==> src/rtl/div_seq_ctrl.sv <==
// Operator-facing controller for the board's button-driven divider: load
// numerator/denominator with up/down ticks, run a restoring division, show results.
module div_seq_ctrl #(
  parameter int WIDTH = 4
) (
  input  logic             clk,
  input  logic             reset,
  input  logic             tick_next,
  input  logic             tick_up,
  input  logic             tick_down,
  input  logic             tick_restart,
  output logic [WIDTH-1:0] leds,
  output logic [2:0]       state_o,
  output logic             busy,
  output logic             err
);

  localparam int CNT_W = (WIDTH > 1) ? $clog2(WIDTH) : 1;

  typedef enum logic [2:0] {
    LOAD_NUM = 3'd0,
    LOAD_DEN = 3'd1,
    DIVIDE   = 3'd2,
    SHOW_QUO = 3'd3,
    SHOW_REM = 3'd4,
    DIV_ZERO = 3'd5
  } state_t;

  state_t           state_q, state_d;
  logic [WIDTH-1:0] num_q, num_d;
  logic [WIDTH-1:0] den_q, den_d;
  logic [WIDTH-1:0] quo_q, quo_d;
  logic [WIDTH-1:0] rem_q, rem_d;
  logic [CNT_W-1:0] cnt_q, cnt_d;

  logic             do_next;
  logic             do_up;
  logic             do_down;
  logic             last_step;
  logic [WIDTH:0]   part_rem;
  logic [WIDTH-1:0] quo_shift;
  logic             fits;

  // Tick arbitration: restart beats next, next beats edits, up+down cancel.
  assign do_next   = tick_next & ~tick_restart;
  assign do_up     = tick_up & ~tick_down & ~tick_next & ~tick_restart;
  assign do_down   = tick_down & ~tick_up & ~tick_next & ~tick_restart;
  assign last_step = (cnt_q == CNT_W'(WIDTH - 1));

  // One restoring step: shift {rem,quo} left, subtract den when it fits.
  // The shifted remainder needs WIDTH+1 bits; after the step it is < den.
  assign part_rem  = {rem_q, quo_q[WIDTH-1]};
  assign quo_shift = quo_q << 1;
  assign fits      = (part_rem >= {1'b0, den_q});

  // FSM state register
  always_ff @(posedge clk or negedge reset) begin
    if (!reset) begin
      state_q <= LOAD_NUM;
    end else begin
      state_q <= state_d;
    end
  end

  // FSM next-state logic
  always_comb begin
    state_d = state_q;
    if (tick_restart) begin
      state_d = LOAD_NUM;
    end else begin
      case (state_q)
        LOAD_NUM: if (do_next) state_d = LOAD_DEN;
        LOAD_DEN: begin
          if (do_next) begin
            if (den_q == '0) state_d = DIV_ZERO;
            else             state_d = DIVIDE;
          end
        end
        DIVIDE:   if (last_step) state_d = SHOW_QUO;
        SHOW_QUO: if (do_next) state_d = SHOW_REM;
        SHOW_REM: if (do_next) state_d = LOAD_NUM;
        DIV_ZERO: if (do_next) state_d = LOAD_NUM;
        default:  state_d = LOAD_NUM;
      endcase
    end
  end

  // FSM output decode, from registered state only
  always_comb begin
    leds    = '0;
    busy    = 1'b0;
    err     = 1'b0;
    state_o = state_q;
    case (state_q)
      LOAD_NUM: leds = num_q;
      LOAD_DEN: leds = den_q;
      DIVIDE:   busy = 1'b1;
      SHOW_QUO: leds = quo_q;
      SHOW_REM: leds = rem_q;
      DIV_ZERO: begin
        leds = '1;
        err  = 1'b1;
      end
      default:  leds = '0;
    endcase
  end

  // Operand / result datapath next values
  always_comb begin
    num_d = num_q;
    den_d = den_q;
    quo_d = quo_q;
    rem_d = rem_q;
    cnt_d = cnt_q;
    if (tick_restart) begin
      num_d = '0;
      den_d = '0;
      quo_d = '0;
      rem_d = '0;
      cnt_d = '0;
    end else begin
      case (state_q)
        LOAD_NUM: begin
          if (do_up)   num_d = num_q + WIDTH'(1);
          if (do_down) num_d = num_q - WIDTH'(1);
        end
        LOAD_DEN: begin
          if (do_up)   den_d = den_q + WIDTH'(1);
          if (do_down) den_d = den_q - WIDTH'(1);
          if (do_next && den_q != '0) begin
            quo_d = num_q;
            rem_d = '0;
            cnt_d = '0;
          end
        end
        DIVIDE: begin
          cnt_d = cnt_q + CNT_W'(1);
          if (fits) begin
            rem_d = part_rem[WIDTH-1:0] - den_q;
            quo_d = quo_shift | WIDTH'(1);
          end else begin
            rem_d = part_rem[WIDTH-1:0];
            quo_d = quo_shift;
          end
        end
        default: begin
          cnt_d = cnt_q;
        end
      endcase
    end
  end

  always_ff @(posedge clk or negedge reset) begin
    if (!reset) begin
      num_q <= '0;
      den_q <= '0;
      quo_q <= '0;
      rem_q <= '0;
      cnt_q <= '0;
    end else begin
      num_q <= num_d;
      den_q <= den_d;
      quo_q <= quo_d;
      rem_q <= rem_d;
      cnt_q <= cnt_d;
    end
  end

endmodule

==> config.mk <==
export PLATFORM = ihp-sg13g2
export DESIGN_NAME = div_seq_ctrl
export DESIGN_NICKNAME = d
export VERILOG_FILES = /design/src/rtl/div_seq_ctrl.sv
export SDC_FILE = /design/constraint.sdc
export NUM_CORES = 1
export LEC_CHECK = 0
export ABC_AREA = 0
export BUFFER_PORTS_ARGS = -buffer_cell sg13g2_buf_2
export CAP_MARGIN = 30
export CORE_MARGIN = 17
export CORE_UTILIZATION = 59
export DETAILED_ROUTE_END_ITERATION = 10
export PLACE_DENSITY_LB_ADDON = 0.08
export SYNTH_ARGS = -nofsm -noshare
export SYNTH_HDL_FRONTEND = slang
export SYNTH_SLANG_ARGS = --single-unit
==> constraint.sdc <==
create_clock -name clk -period 1.5 [get_ports clk]
set_input_delay 0.075 -clock clk [delete_from_list [all_inputs] [get_ports clk]]
set_output_delay 0.075 -clock clk [all_outputs]
set_load 0.03 [all_outputs]
Yosys cells after proc, flatten, opt, wreduce, memory -nomap -nowiden
Cells that the tools add are included.

word-level totals
  register bits after elaboration = 21
  input bits = 6
  logic and storage cells = 79

cells by class
  eq/ne operators = 12
  bitwise operators = 11
  $add $sub $neg = 6
  muxes and demuxes = 30
  magnitude comparators = 1
  reductions and logical operators = 13

operators by type and width
  operator                                                             number
  4-bit 2-to-1 mux                                                     13
  3-bit 2-to-1 mux                                                     7
  4-bit one-hot mux with 5 select lines                                1
  4-bit one-hot mux with 2 select lines                                2
  3-bit inequality test (second input constant)                        5
  3-bit one-hot mux with 5 select lines                                1
  4-bit by 1-bit adder with 4-bit output (second input constant)       2
  4-bit by 1-bit subtractor with 4-bit output (second input constant)  2
  1-bit AND                                                            7
  3-bit by 2-bit == test with 1-bit output (second input constant)     2
  3-bit == test (second input constant)                                2
  2-bit AND reduction                                                  3
  3-bit nonzero test                                                   2
  5-bit by 4-bit greater-or-equal comparator with 1-bit output         1
  5-bit AND reduction                                                  1
  4-bit logical NOT                                                    1
  2-bit 2-to-1 mux                                                     2
  1-bit inverter                                                       4
  2-bit one-hot mux with 2 select lines                                1
  2-bit nonzero test                                                   2
  4-bit nonzero test                                                   1
  4-bit subtractor                                                     1
  3-bit by 1-bit == test with 1-bit output (second input constant)     1
  3-bit logical NOT                                                    1
  other kinds (6)                                                      8

Logic depth before layout (Yosys ltp)
Gate-level depths: netlist (run 1).

  word-level depth = 8
  depth in mapped cells = 8

Worst setup path before layout (run 1)
No wires, ideal clock.

  path type = register to register
  from = reg state_q[2] (netlist: state_o[2])
  to = reg quo_q[3]
  setup slack = 0.176 ns
  required time = 1.378 ns
  data arrival time = 1.203 ns
  buffers on the path = 3
  setup time = 0.122 ns
  stages on the path, launching flop included = 8
  path through = dfrbpq_1 buf_1 or2_1 buf_2 inv_1 nor3_1 buf_2 mux2_1

between the ends
  word-level cells in the longest chain between the ends = 3
  elaborated cells on any way between the ends = 7

RTL lines
  what                                                                                                  line  RTL
  start: declaration                                                                                    29    state_t state_q, state_d;
  start signal: assignment                                                                              61    state_q <= state_d;
  3-bit by 2-bit == test with 1-bit output or 3-bit by 1-bit == test with 1-bit output (tied branches)  122   case (state_q)
  4-bit one-hot mux with 2 select lines, or another cell as far along                                   122
  4-bit 2-to-1 mux or 2-bit AND reduction (tied branches)                                               -
  end signal: assignment                                                                                163   quo_q <= quo_d;
  end: declaration                                                                                      32    logic [WIDTH-1:0] quo_q, quo_d;

Parallel ways exist; a longest one is shown, timed or not.
A chain may end at the register's enable or synchronous reset.

Worst setup path after layout (run 1)
  from = reg den_q[0]
  to = reg rem_q[1]

between the ends
  word-level cells in the longest chain between the ends = 4
  elaborated cells on any way between the ends = 9

RTL lines
  what                                                                            line      RTL
  start: declaration                                                              31        logic [WIDTH-1:0] den_q, den_d;
  start signal: assignment                                                        162       den_q <= den_d;
  4-bit subtractor, or another cell as far along                                  139       rem_d = part_rem[WIDTH-1:0] - den_q;
  4-bit 2-to-1 mux or 1-bit logical AND (tied branches)                           138, 130
  4-bit one-hot mux with 2 select lines or 3-bit inequality test (tied branches)  -
  4-bit 2-to-1 mux or 2-bit AND reduction (tied branches)                         -
  end signal: assignment                                                          164       rem_q <= rem_d;
  end: declaration                                                                33        logic [WIDTH-1:0] rem_q, rem_d;

Parallel ways exist; a longest one is shown, timed or not.

==> run summary, run 1 <==
PLACEMENT
--------------------------------------------------------------------------------------
Final HPWL DP ...........................................................      3.69 mm
Worst Setup Slack post-DPL ..............................................     0.194 ns
Gp weighted congestion ..................................................        0.470
Number of buffer cells added on primary ports ...........................           14

CRITICAL PATH
--------------------------------------------------------------------------------------
Library cell contributing the largest single delay on the critical path . sg13g2_o21ai_1
Critical Path Start Type ................................................     register
Data arrival, critical path .............................................      1.42 ns
Largest fanout on the critical path .....................................            7
Most frequent cell on the critical path ................................. sg13g2_o21ai_1
Category of the worst setup path capture point ..........................     register
Reg-to-Reg Start ........................................................     den_q[0]
Chain of cells forming the critical path ................................ nor2b_2 > o21ai_1 > a221oi_1 > o21ai_1 > or2_1 > nand4_1
Setup slack of the worst register-to-register path ......................      0.16 ns
Largest incremental delay on the critical path ..........................      0.30 ns
Required time reported for the critical path endpoint ...................      1.58 ns
Worst path bufs/invs ....................................................            0
Worst flop-to-flop path endpoint ........................................     rem_q[1]
R2R depth ...............................................................            6
Cell family with most CP delay .......................................... compound AO/OA/AOI/OAI gates
Critical path type ......................................................   reg -> reg

SYNTHESIS
--------------------------------------------------------------------------------------
Synthesized instance count ..............................................          181
Most used flip-flop cell after synthesis ................................ sg13g2_dfrbpq_1
Distinct cells, synth ...................................................           31
Nets in the synthesized netlist .........................................          187
Synth Register Bits .....................................................           21
Syn Std Cell Area .......................................................     2620 µm²
Average cell area after synthesis .......................................     14.5 µm²
Cell type with the largest total area after synthesis ................... sg13g2_dfrbpq_1
Synthesis Warnings ......................................................            1
Sequential element share of the synthesized area ........................        39.2%
Dominant cells by area after synthesis .................................. sg13g2_dfrbpq_1, sg13g2_o21ai_1, sg13g2_xnor2_1
Area share of the largest cell type after synthesis .....................        39.2%

ROUTE
--------------------------------------------------------------------------------------
Number of DRC markers after the initial detailed-route iteration ........          103
Vias ....................................................................         1349
Post-route DRC violation count ..........................................            0
First-pass iteration count of the detailed router .......................            4
Routed len/inst .........................................................      23.1 µm
Remaining antenna violation count after routing .........................            0
Average via count per standard cell .....................................         6.49
Final Routed Wirelength .................................................      4.80 mm

DIE
--------------------------------------------------------------------------------------
Total die area ..........................................................    10100 µm²
Core Region .............................................................     4260 µm²
Die Y ...................................................................       101 µm
Number of primary I/O pins ..............................................           15
Initial Util ............................................................        61.6%
Number of standard-cell rows in the floorplan ...........................           17
Die boundary width ......................................................       101 µm
Count of inserted tapcells ..............................................            0

TIMING
--------------------------------------------------------------------------------------
Slew at the pin with the worst max-slew slack ...........................     0.323 ns
Period Utilization, post-route ..........................................        89.5%
Setup slack after layout ................................................     0.158 ns
Setup TNS Final .........................................................         0 ns
Time the final worst path needs with I/O delays and setup ...............      1.34 ns
Number of setup violations in the final report ..........................            0
Top achievable clock speed ..............................................      745 MHz
Total count of max-transition violations in the final report ............            0
Worst Clk Skew ..........................................................   0.00769 ns
Count of final hold-check violations ....................................            0
Worst slew margin relative to its limit .................................        87.1%
Pins over their fanout limit ............................................            0
Setup repair after global routing missed its margin .....................        false

FINISH
--------------------------------------------------------------------------------------
Area added between synthesis and finish .................................        6.02%
Area used by multi-input combinational logic ............................     1410 µm²
Register area ...........................................................     1030 µm²
Final nets ..............................................................          213
# diodes ................................................................            0
Fraction of layout cells with a size suffix above 1 .....................        10.6%
Number of fill cells ....................................................          229

CLOCK NETWORK
--------------------------------------------------------------------------------------
Number of clock sinks ...................................................           21
Clock latency of the later-clocked register in the worst-skew pair ......      0.20 ns
Post-cts repair resize count ............................................            0
Hold Buf Count CTS ......................................................            0
CTS tree ................................................................         done
Largest buffer count on any clock path ..................................            2
Cell at the root of the clock tree ...................................... sg13g2_buf_2
CTS buffer count ........................................................            5
CTS clock-pin slew for the worst setup and hold paths ...................      0.07 ns
Post-CTS Setup Bufs .....................................................            0
Number of levels the H-tree was split into ..............................            2

MIN PATH
--------------------------------------------------------------------------------------
Hold/Removal Path Class .................................................    in -> reg
Start point of the worst hold path ...................................... tick_restart
Worst hold path cell count ..............................................            2
Hold EP .................................................................     num_q[2]

POWER AND IR DROP
--------------------------------------------------------------------------------------
Leak ....................................................................       101 nW
Max IR drop VDD .........................................................      2.56 mV
Pwr/cell area ...........................................................   398 nW/µm²

GRT
--------------------------------------------------------------------------------------
GR peak layer ...........................................................       Metal2
Initial antenna violation count .........................................            0
Metal2 track utilization from global routing ............................        18.3%
Combined global-route utilization of all metal layers ...................        7.13%
Total congestion overflow ...............................................            0
Via count of the first global-routing pass ..............................         1317
Metal3 routing resource usage after global routing ......................        11.1%
Metal4 layer usage reported by global route .............................           0%
Wire length of the first global-routing pass ............................      7.82 mm
Largest net degree at the start of global routing .......................            9

RUN STATUS
--------------------------------------------------------------------------------------
Result of the run .......................................................    completed

RUN
--------------------------------------------------------------------------------------
Max-cap viol count ......................................................            0

[sequential cells by signal, summed over array words and instances (netlist names)]
signal / cells
rem_q: 4
num_q: 4
quo_q: 4
state_o: 3
cnt_q: 2
den_q: 4
[area by class of cell]
type,count,area share (%)
inverter,6,1.17
clock inverter,3,0.587
multi-input combinational,142,50.6
clock buffer,5,1.63
timing repair buffer,31,9.01
sequential,21,37.0
[through the flow]
| step | cell area [µm²] | total power [mW] | hold slack, ns | utilization, % | std cells |
|---|---|---|---|---|---|
| finish | 2780 | 1.11 | 0.0637 | 65.3 | 208 |
| detailed placement | 2720 | 0.919 | 0.272 | 63.9 | 200 |
| global placement | 2720 | 0.915 | 0.260 | 63.9 | 200 |
| global route | 2780 | 1.15 | 0.0444 | 65.3 | 208 |
| floorplan | 2620 | 0.882 | 0.172 | - | 181 |
| CTS | 2780 | 1.11 | 0.0524 | 65.3 | 208 |
[how the worst max path moves through the flow]
stage                     from        to  slack, ns  depth (start not counted)
floorplan           state_o[2]  quo_q[3]       0.18                          7
global route          den_q[0]  rem_q[2]       0.03                          6
detailed placement    den_q[0]  rem_q[1]       0.19                          6
global placement    state_o[1]  rem_q[2]       0.21                          7
finish                den_q[0]  rem_q[1]       0.16                          6
CTS                   den_q[0]  rem_q[1]       0.17                          6
[synth_stat cells, types with 2 or more instances]
library cell	instances
sg13g2_or3_1	2
sg13g2_mux2_1	3
sg13g2_nor2b_1	3
sg13g2_a21oi_1	12
sg13g2_inv_1	6
sg13g2_buf_1	6
sg13g2_xor2_1	4
sg13g2_nor3_1	7
sg13g2_or4_1	2
sg13g2_and3_1	3
sg13g2_nand2_1	19
sg13g2_xnor2_1	10
sg13g2_buf_2	3
sg13g2_nand2b_1	6
sg13g2_nand4_1	2
sg13g2_nor4_1	4
sg13g2_dfrbpq_1	21
sg13g2_a22oi_1	7
sg13g2_o21ai_1	19
sg13g2_a221oi_1	2
sg13g2_or2_1	9
sg13g2_nor2_1	17
sg13g2_nand3_1	4
sg13g2_and2_1	3
[layout by cell type, fill, tap and decap left out, types with 2 or more instances in the layout]
master,n
sg13g2_and3_1,3
sg13g2_or3_1,2
sg13g2_buf_2,19
sg13g2_nor2b_1,3
sg13g2_or4_1,2
sg13g2_nand2b_1,6
sg13g2_nand4_1,2
sg13g2_dfrbpq_1,21
sg13g2_nand2_1,19
sg13g2_a21oi_1,12
sg13g2_or2_1,9
sg13g2_mux2_1,3
sg13g2_xor2_1,4
sg13g2_a22oi_1,7
sg13g2_xnor2_1,10
sg13g2_a221oi_1,2
sg13g2_nand3_1,4
sg13g2_o21ai_1,19
sg13g2_and2_1,3
sg13g2_nor4_1,4
sg13g2_nor3_1,7
sg13g2_inv_1,9
sg13g2_nor2_1,17
sg13g2_buf_1,17
[power by group]
part / total (mW) / switching [mW] / internal, mW
clock: 0.202 / 0.129 / 0.0728
combinational: 0.124 / 0.0765 / 0.0474
sequential: 0.781 / 0.0129 / 0.768
[cell families after synthesis]
family | share of synthesized area [%]
and+or+nand+nor | 28.6
DFF | 39.2
buffers and inverters | 7.13
xor gates and xnor gates | 7.75
muxes | 2.08
AOI/OAI and AO/OA | 15.2
[routing by layer]
| metal | vias up | wire length [µm] |
|---|---|---|
| Metal1 | 688 | - |
| Metal2 | 612 | 2440 |
| Metal3 | 49 | 2140 |
| Metal4 | 0 | 221 |
| Metal5 | - | 0 |
Note: power is estimated with default switching activity, not from simulation.
==> run 2: changes to the inputs <==
Settings changed: CORE_UTILIZATION 59 to 50.
==> run 2 against run 1 <==
  * Non-clock buffer count stayed put
  * Power is 6.1% higher
  * Register-to-register slack hardly changed
  * Final cell count stayed put
  * Sequential power hardly changed
  * Combinational power hardly changed
  * Fmax is 0.31% higher
  * Die area is 12% higher
  * Clock power is 31% higher
  * Sequential cell count stayed put
  * Sequential share of layout area is 0.36 points lower
  * Core utilization is 8.0 points lower
  * Critical endpoint unchanged
==> run summary, run 2 (synthesis gave the netlist of run 1 again) <==
DIE
--------------------------------------------------------------------------------------
Number of standard-cell rows in the floorplan ...........................           18
Die boundary width ......................................................       106 µm
Count of inserted tapcells ..............................................            0
Number of primary I/O pins ..............................................           15
Total die area ..........................................................    11300 µm²
Die Y ...................................................................       106 µm
Initial Util ............................................................        53.5%
Core Region .............................................................     4900 µm²

GRT
--------------------------------------------------------------------------------------
Wire length of the first global-routing pass ............................      8.46 mm
Largest net degree at the start of global routing .......................            9
Total congestion overflow ...............................................            0
Initial antenna violation count .........................................            0
Via count of the first global-routing pass ..............................         1373
Combined global-route utilization of all metal layers ...................        6.83%

ROUTE
--------------------------------------------------------------------------------------
Final Routed Wirelength .................................................      4.98 mm
Number of DRC markers after the initial detailed-route iteration ........          106
Vias ....................................................................         1359
Routed len/inst .........................................................      23.9 µm
Post-route DRC violation count ..........................................            0
First-pass iteration count of the detailed router .......................            4
Average via count per standard cell .....................................         6.53
Remaining antenna violation count after routing .........................            0

CRITICAL PATH
--------------------------------------------------------------------------------------
Most frequent cell on the critical path ................................. sg13g2_o21ai_1
Data arrival, critical path .............................................      1.40 ns
Category of the worst setup path capture point ..........................     register
Largest incremental delay on the critical path ..........................      0.29 ns
Critical path type ......................................................   reg -> reg
Chain of cells forming the critical path ................................ nor2b_2 > o21ai_1 > a221oi_1 > o21ai_1 > or2_1 > nand4_1
Critical Path Start Type ................................................     register
Cell family with most CP delay .......................................... compound AO/OA/AOI/OAI gates
Library cell contributing the largest single delay on the critical path . sg13g2_o21ai_1
Worst path bufs/invs ....................................................            0
Required time reported for the critical path endpoint ...................      1.56 ns
Largest fanout on the critical path .....................................            7
Setup slack of the worst register-to-register path ......................      0.16 ns

POWER AND IR DROP
--------------------------------------------------------------------------------------
Max IR drop VDD .........................................................      7.91 mV
Switching fraction of total power .......................................        19.1%
Leak ....................................................................       140 nW
Pwr/cell area ...........................................................   419 nW/µm²
Clock share of power ....................................................        22.5%
NetSw ...................................................................     0.225 mW
Sequential cell fraction of total power .................................        66.7%
Combinational share of power ............................................        10.8%
Power Internal ..........................................................     0.950 mW

PLACEMENT
--------------------------------------------------------------------------------------
Worst Setup Slack post-DPL ..............................................     0.174 ns
Gp weighted congestion ..................................................        0.474
Number of buffer cells added on primary ports ...........................           14
Final HPWL DP ...........................................................      3.81 mm

FINISH
--------------------------------------------------------------------------------------
Number of fill cells ....................................................          285
# diodes ................................................................            0
Area added between synthesis and finish .................................        7.06%
Fraction of layout cells with a size suffix above 1 .....................        10.6%
Commonest cells after routing, fill and taps aside ...................... sg13g2_dfrbpq_1, sg13g2_o21ai_1, sg13g2_nand2_1
Most common cell after layout, fill and taps aside ...................... sg13g2_dfrbpq_1
Final nets ..............................................................          213

CLOCK NETWORK
--------------------------------------------------------------------------------------
Post-CTS Setup Bufs .....................................................            0
Post-cts repair resize count ............................................            0
Number of levels the H-tree was split into ..............................            2
CTS tree ................................................................         done
Hold Buf Count CTS ......................................................            0
Clock latency of the later-clocked register in the worst-skew pair ......      0.19 ns
CTS clock-pin slew for the worst setup and hold paths ...................      0.05 ns
CTS buffer count ........................................................            5
Cell at the root of the clock tree ...................................... sg13g2_buf_4
Largest buffer count on any clock path ..................................            2
Number of clock sinks ...................................................           21

TIMING
--------------------------------------------------------------------------------------
Setup slack after layout ................................................     0.162 ns
Number of setup violations in the final report ..........................            0
Worst Clk Skew ..........................................................   0.00305 ns
Total count of max-transition violations in the final report ............            0
Worst slew margin relative to its limit .................................        87.6%
Setup repair after global routing missed its margin .....................        false
Pins over their fanout limit ............................................            0
Time the final worst path needs with I/O delays and setup ...............      1.34 ns
Final hold slack ........................................................     0.108 ns
Top achievable clock speed ..............................................      747 MHz
Period Utilization, post-route ..........................................        89.2%
Setup TNS Final .........................................................         0 ns
Count of final hold-check violations ....................................            0
Slew at the pin with the worst max-slew slack ...........................     0.312 ns

RUN
--------------------------------------------------------------------------------------
Max-cap viol count ......................................................            0

RUN STATUS
--------------------------------------------------------------------------------------
Result of the run .......................................................    completed

MIN PATH
--------------------------------------------------------------------------------------
Hold/Removal Path Class .................................................  in -> async

-- run 2: layout make-up --
type                       instances  area, µm²  area share, %
inverter                           6       32.7           1.16
clock inverter                     3       16.3          0.582
sequential                        21       1030           36.7
clock buffer                       5       72.6           2.59
timing repair buffer              31        250           8.92
multi-input combinational        142       1410           50.1
-- run 2: worst paths after layout --
path	from	end	cells past startpoint
worst min register to register	quo_q[0]	quo_q[0]	2
max in group asynchronous	reset	state_o[0]	2
worst min-delay path	reset	rem_q[2]	1
min in group clk	tick_next	state_o[0]	4
worst max register to register	quo_q[3]	rem_q[1]	6
worst max-delay path	quo_q[3]	rem_q[1]	6
-- run 2: routing by layer --
metal	GRT usage, %	vias to the layer above	wire, µm
Metal1	-	689	-
Metal5	0	-	7
Metal4	0.0861	2	130
Metal3	10.2	40	2220
Metal2	18.0	628	2620
-- run 2: worst register-to-register path: stages, from the launching register on --
cell	delay, ns
sg13g2_dfrbpq_1	0.25
sg13g2_nor2b_2	0.07
sg13g2_o21ai_1	0.20
sg13g2_a221oi_1	0.13
sg13g2_o21ai_1	0.29
sg13g2_or2_1	0.16
sg13g2_nand4_1	0.12
-- run 2: per-stage QoR --
step	instances	total power, mW	utilization (%)	instance area, µm²
after floorplan	181	0.882	-	2620
after global placement	200	0.917	55.5	2720
final	208	1.17	57.3	2810
after detailed placement	200	0.919	55.5	2720
after global routing	208	1.22	57.3	2810
after CTS	208	1.18	57.3	2810
-- run 2: power groups by stage --
stage          Clock, mW  Combinational, mW  Sequential [mW]
2_1_floorplan          0             0.0865            0.796
3_3_place_gp           0              0.124            0.793
3_5_place_dp           0              0.126            0.794
4_1_cts            0.273              0.127            0.783
5_1_grt            0.295              0.141            0.784
6_report           0.265              0.127            0.783
==> run 3: changes to the inputs <==
Settings changed: CORE_UTILIZATION 50 to 55, CTS_BUF_LIST set to sg13g2_buf_4 sg13g2_buf_8, PLACE_DENSITY set to 0.77, PLACE_DENSITY_LB_ADDON 0.08 to not set.
==> run 3 against run 2 <==
  * Clock-buffer cell count unchanged
  * Register-to-register slack worse by 0.04 ns
  * Power down 0.52%
  * Via count up 2.9%
  * First-iteration DRC count up 53%
  * Sequential cell count unchanged
  * Cell area unchanged
  * Worst hold slack better by 0.014 ns
  * Final cell count unchanged
  * Fmax down 3.0%
  * Critical endpoint unchanged
==> run summary, run 3 (synthesis gave the netlist of run 1 again) <==
FINISH
---------------------------------------------------------------------------------
Final nets .........................................................          213
Post-Route Utilization .............................................        63.6%
# diodes ...........................................................            0
Most common cell after layout, fill and taps aside ................. sg13g2_dfrbpq_1
Area added between synthesis and finish ............................        7.06%
Fraction of layout cells with a size suffix above 1 ................        10.6%
Commonest cells after routing, fill and taps aside ................. sg13g2_dfrbpq_1, sg13g2_o21ai_1, sg13g2_nand2_1
Cell Count, Final, Fillers Out .....................................          208

ROUTE
---------------------------------------------------------------------------------
Metal4 routed wirelength ...........................................       261 µm
Routed wire length on Metal3 .......................................      2.22 mm
Remaining antenna violation count after routing ....................            0
Number of DRC markers after the initial detailed-route iteration ...          162
Post-route DRC violation count .....................................            0
Routed len/inst ....................................................      23.9 µm
Routed length on Metal2 ............................................      2.48 mm
Average via count per standard cell ................................         6.73
First-pass iteration count of the detailed router ..................            4
Final Routed Wirelength ............................................      4.97 mm
Vias ...............................................................         1399

GRT
---------------------------------------------------------------------------------
Total congestion overflow ..........................................            0
Initial antenna violation count ....................................            0
Combined global-route utilization of all metal layers ..............        6.97%
Via count of the first global-routing pass .........................         1395
Wire length of the first global-routing pass .......................      8.23 mm
Largest net degree at the start of global routing ..................            9

PLACEMENT
---------------------------------------------------------------------------------
Gp weighted congestion .............................................        0.455
Post-Place Cells ...................................................          200
Number of buffer cells added on primary ports ......................           14
Final HPWL DP ......................................................      3.79 mm

CRITICAL PATH
---------------------------------------------------------------------------------
Largest fanout on the critical path ................................            7
Data arrival, critical path ........................................      1.44 ns
Critical Path Start Type ...........................................     register
Critical path type .................................................   reg -> reg
Category of the worst setup path capture point .....................     register
Required time reported for the critical path endpoint ..............      1.56 ns

RUN
---------------------------------------------------------------------------------
Max-cap viol count .................................................            0

TIMING
---------------------------------------------------------------------------------
Setup repair after global routing missed its margin ................        false
Worst Clk Skew .....................................................   0.00652 ns
Total count of max-transition violations in the final report .......            0
Setup TNS Final ....................................................         0 ns
Pins over their fanout limit .......................................            0
Slew at the pin with the worst max-slew slack ......................     0.371 ns
Top achievable clock speed .........................................      725 MHz
Number of setup violations in the final report .....................            0
Count of final hold-check violations ...............................            0
Worst slew margin relative to its limit ............................        85.2%
Period Utilization, post-route .....................................        92.0%
Time the final worst path needs with I/O delays and setup ..........      1.38 ns

DIE
---------------------------------------------------------------------------------
Die Y ..............................................................       103 µm
Count of inserted tapcells .........................................            0
Initial Util .......................................................        59.4%
Die boundary width .................................................       103 µm
Number of primary I/O pins .........................................           15
Total die area .....................................................    10600 µm²
Core Region ........................................................     4410 µm²
Number of standard-cell rows in the floorplan ......................           17

POWER AND IR DROP
---------------------------------------------------------------------------------
Leak ...............................................................       112 nW
Pwr/cell area ......................................................   416 nW/µm²
Power Total ........................................................      1.17 mW
Max IR drop VDD ....................................................      10.0 mV

CLOCK NETWORK
---------------------------------------------------------------------------------
Clock latency of the later-clocked register in the worst-skew pair .      0.19 ns
CTS clock-pin slew for the worst setup and hold paths ..............      0.05 ns
CTS tree ...........................................................         done
Hold Buf Count CTS .................................................            0
Number of clock sinks ..............................................           21
CTS buffer count ...................................................            5
Number of levels the H-tree was split into .........................            2
Post-CTS Setup Bufs ................................................            0
Cell at the root of the clock tree ................................. sg13g2_buf_4
Largest buffer count on any clock path .............................            2
Post-cts repair resize count .......................................            0

MIN PATH
---------------------------------------------------------------------------------
Hold/Removal Path Class ............................................  in -> async

RUN STATUS
---------------------------------------------------------------------------------
Result of the run ..................................................    completed

==> run 3: cell counts in the layout (fill, tap and decap cells not counted) <==
No cell type changed its count.
==> run 3: worst max-delay path, cell delays in order, from the launching register on <==
cell and delay [ns]:
sg13g2_dfrbpq_1 0.24, sg13g2_nor2b_2 0.07, sg13g2_o21ai_1 0.19, sg13g2_a221oi_1 0.12, sg13g2_o21ai_1 0.33, sg13g2_or2_1 0.18, sg13g2_nand4_1 0.12
==> run 3: final timing paths <==
check,slack (ns),cells past startpoint,startpoint,to
hold / removal,0.12,1,reset,rem_q[0]
setup reg to reg,0.12,6,quo_q[3],rem_q[1]
max in group asynchronous,1.06,2,reset,state_o[1]
setup / recovery,0.12,6,quo_q[3],rem_q[1]
min in group clk,0.14,4,tick_next,state_o[0]
hold reg to reg,0.30,1,cnt_q[1],cnt_q[1]
==> run 3: cell type report <==
cell class / instances / area, µm²
clock buffer: 5 / 72.6
clock inverter: 3 / 16.3
fill: 235 / 1600
inverter: 6 / 32.7
multi-input combinational: 142 / 1410
sequential: 21 / 1030
timing repair buffer: 31 / 250
==> run 3: stage by stage <==
stage | hold WS [ns] | cell area [µm²] | setup WS (ns)
CTS | 0.123 | 2810 | 0.138
floorplan | 0.172 | 2620 | 0.176
detailed placement | 0.294 | 2720 | 0.155
global route | 0.112 | 2810 | 0.00280
global placement | 0.292 | 2720 | 0.175
finish | 0.122 | 2810 | 0.121
==> run 3: where the power goes <==
group,total (mW),switching [mW],internal [mW]
combinational,0.126,0.0790,0.0475
clock,0.258,0.129,0.129
sequential,0.784,0.0104,0.774
total,1.17,0.219,0.950
==> run 3: layer usage <==
metal / GRT usage, % / share of wire [%]
Metal5: 0 / 0
Metal2: 17.7 / 50
Metal4: 0 / 5.3
Metal3: 11.0 / 45
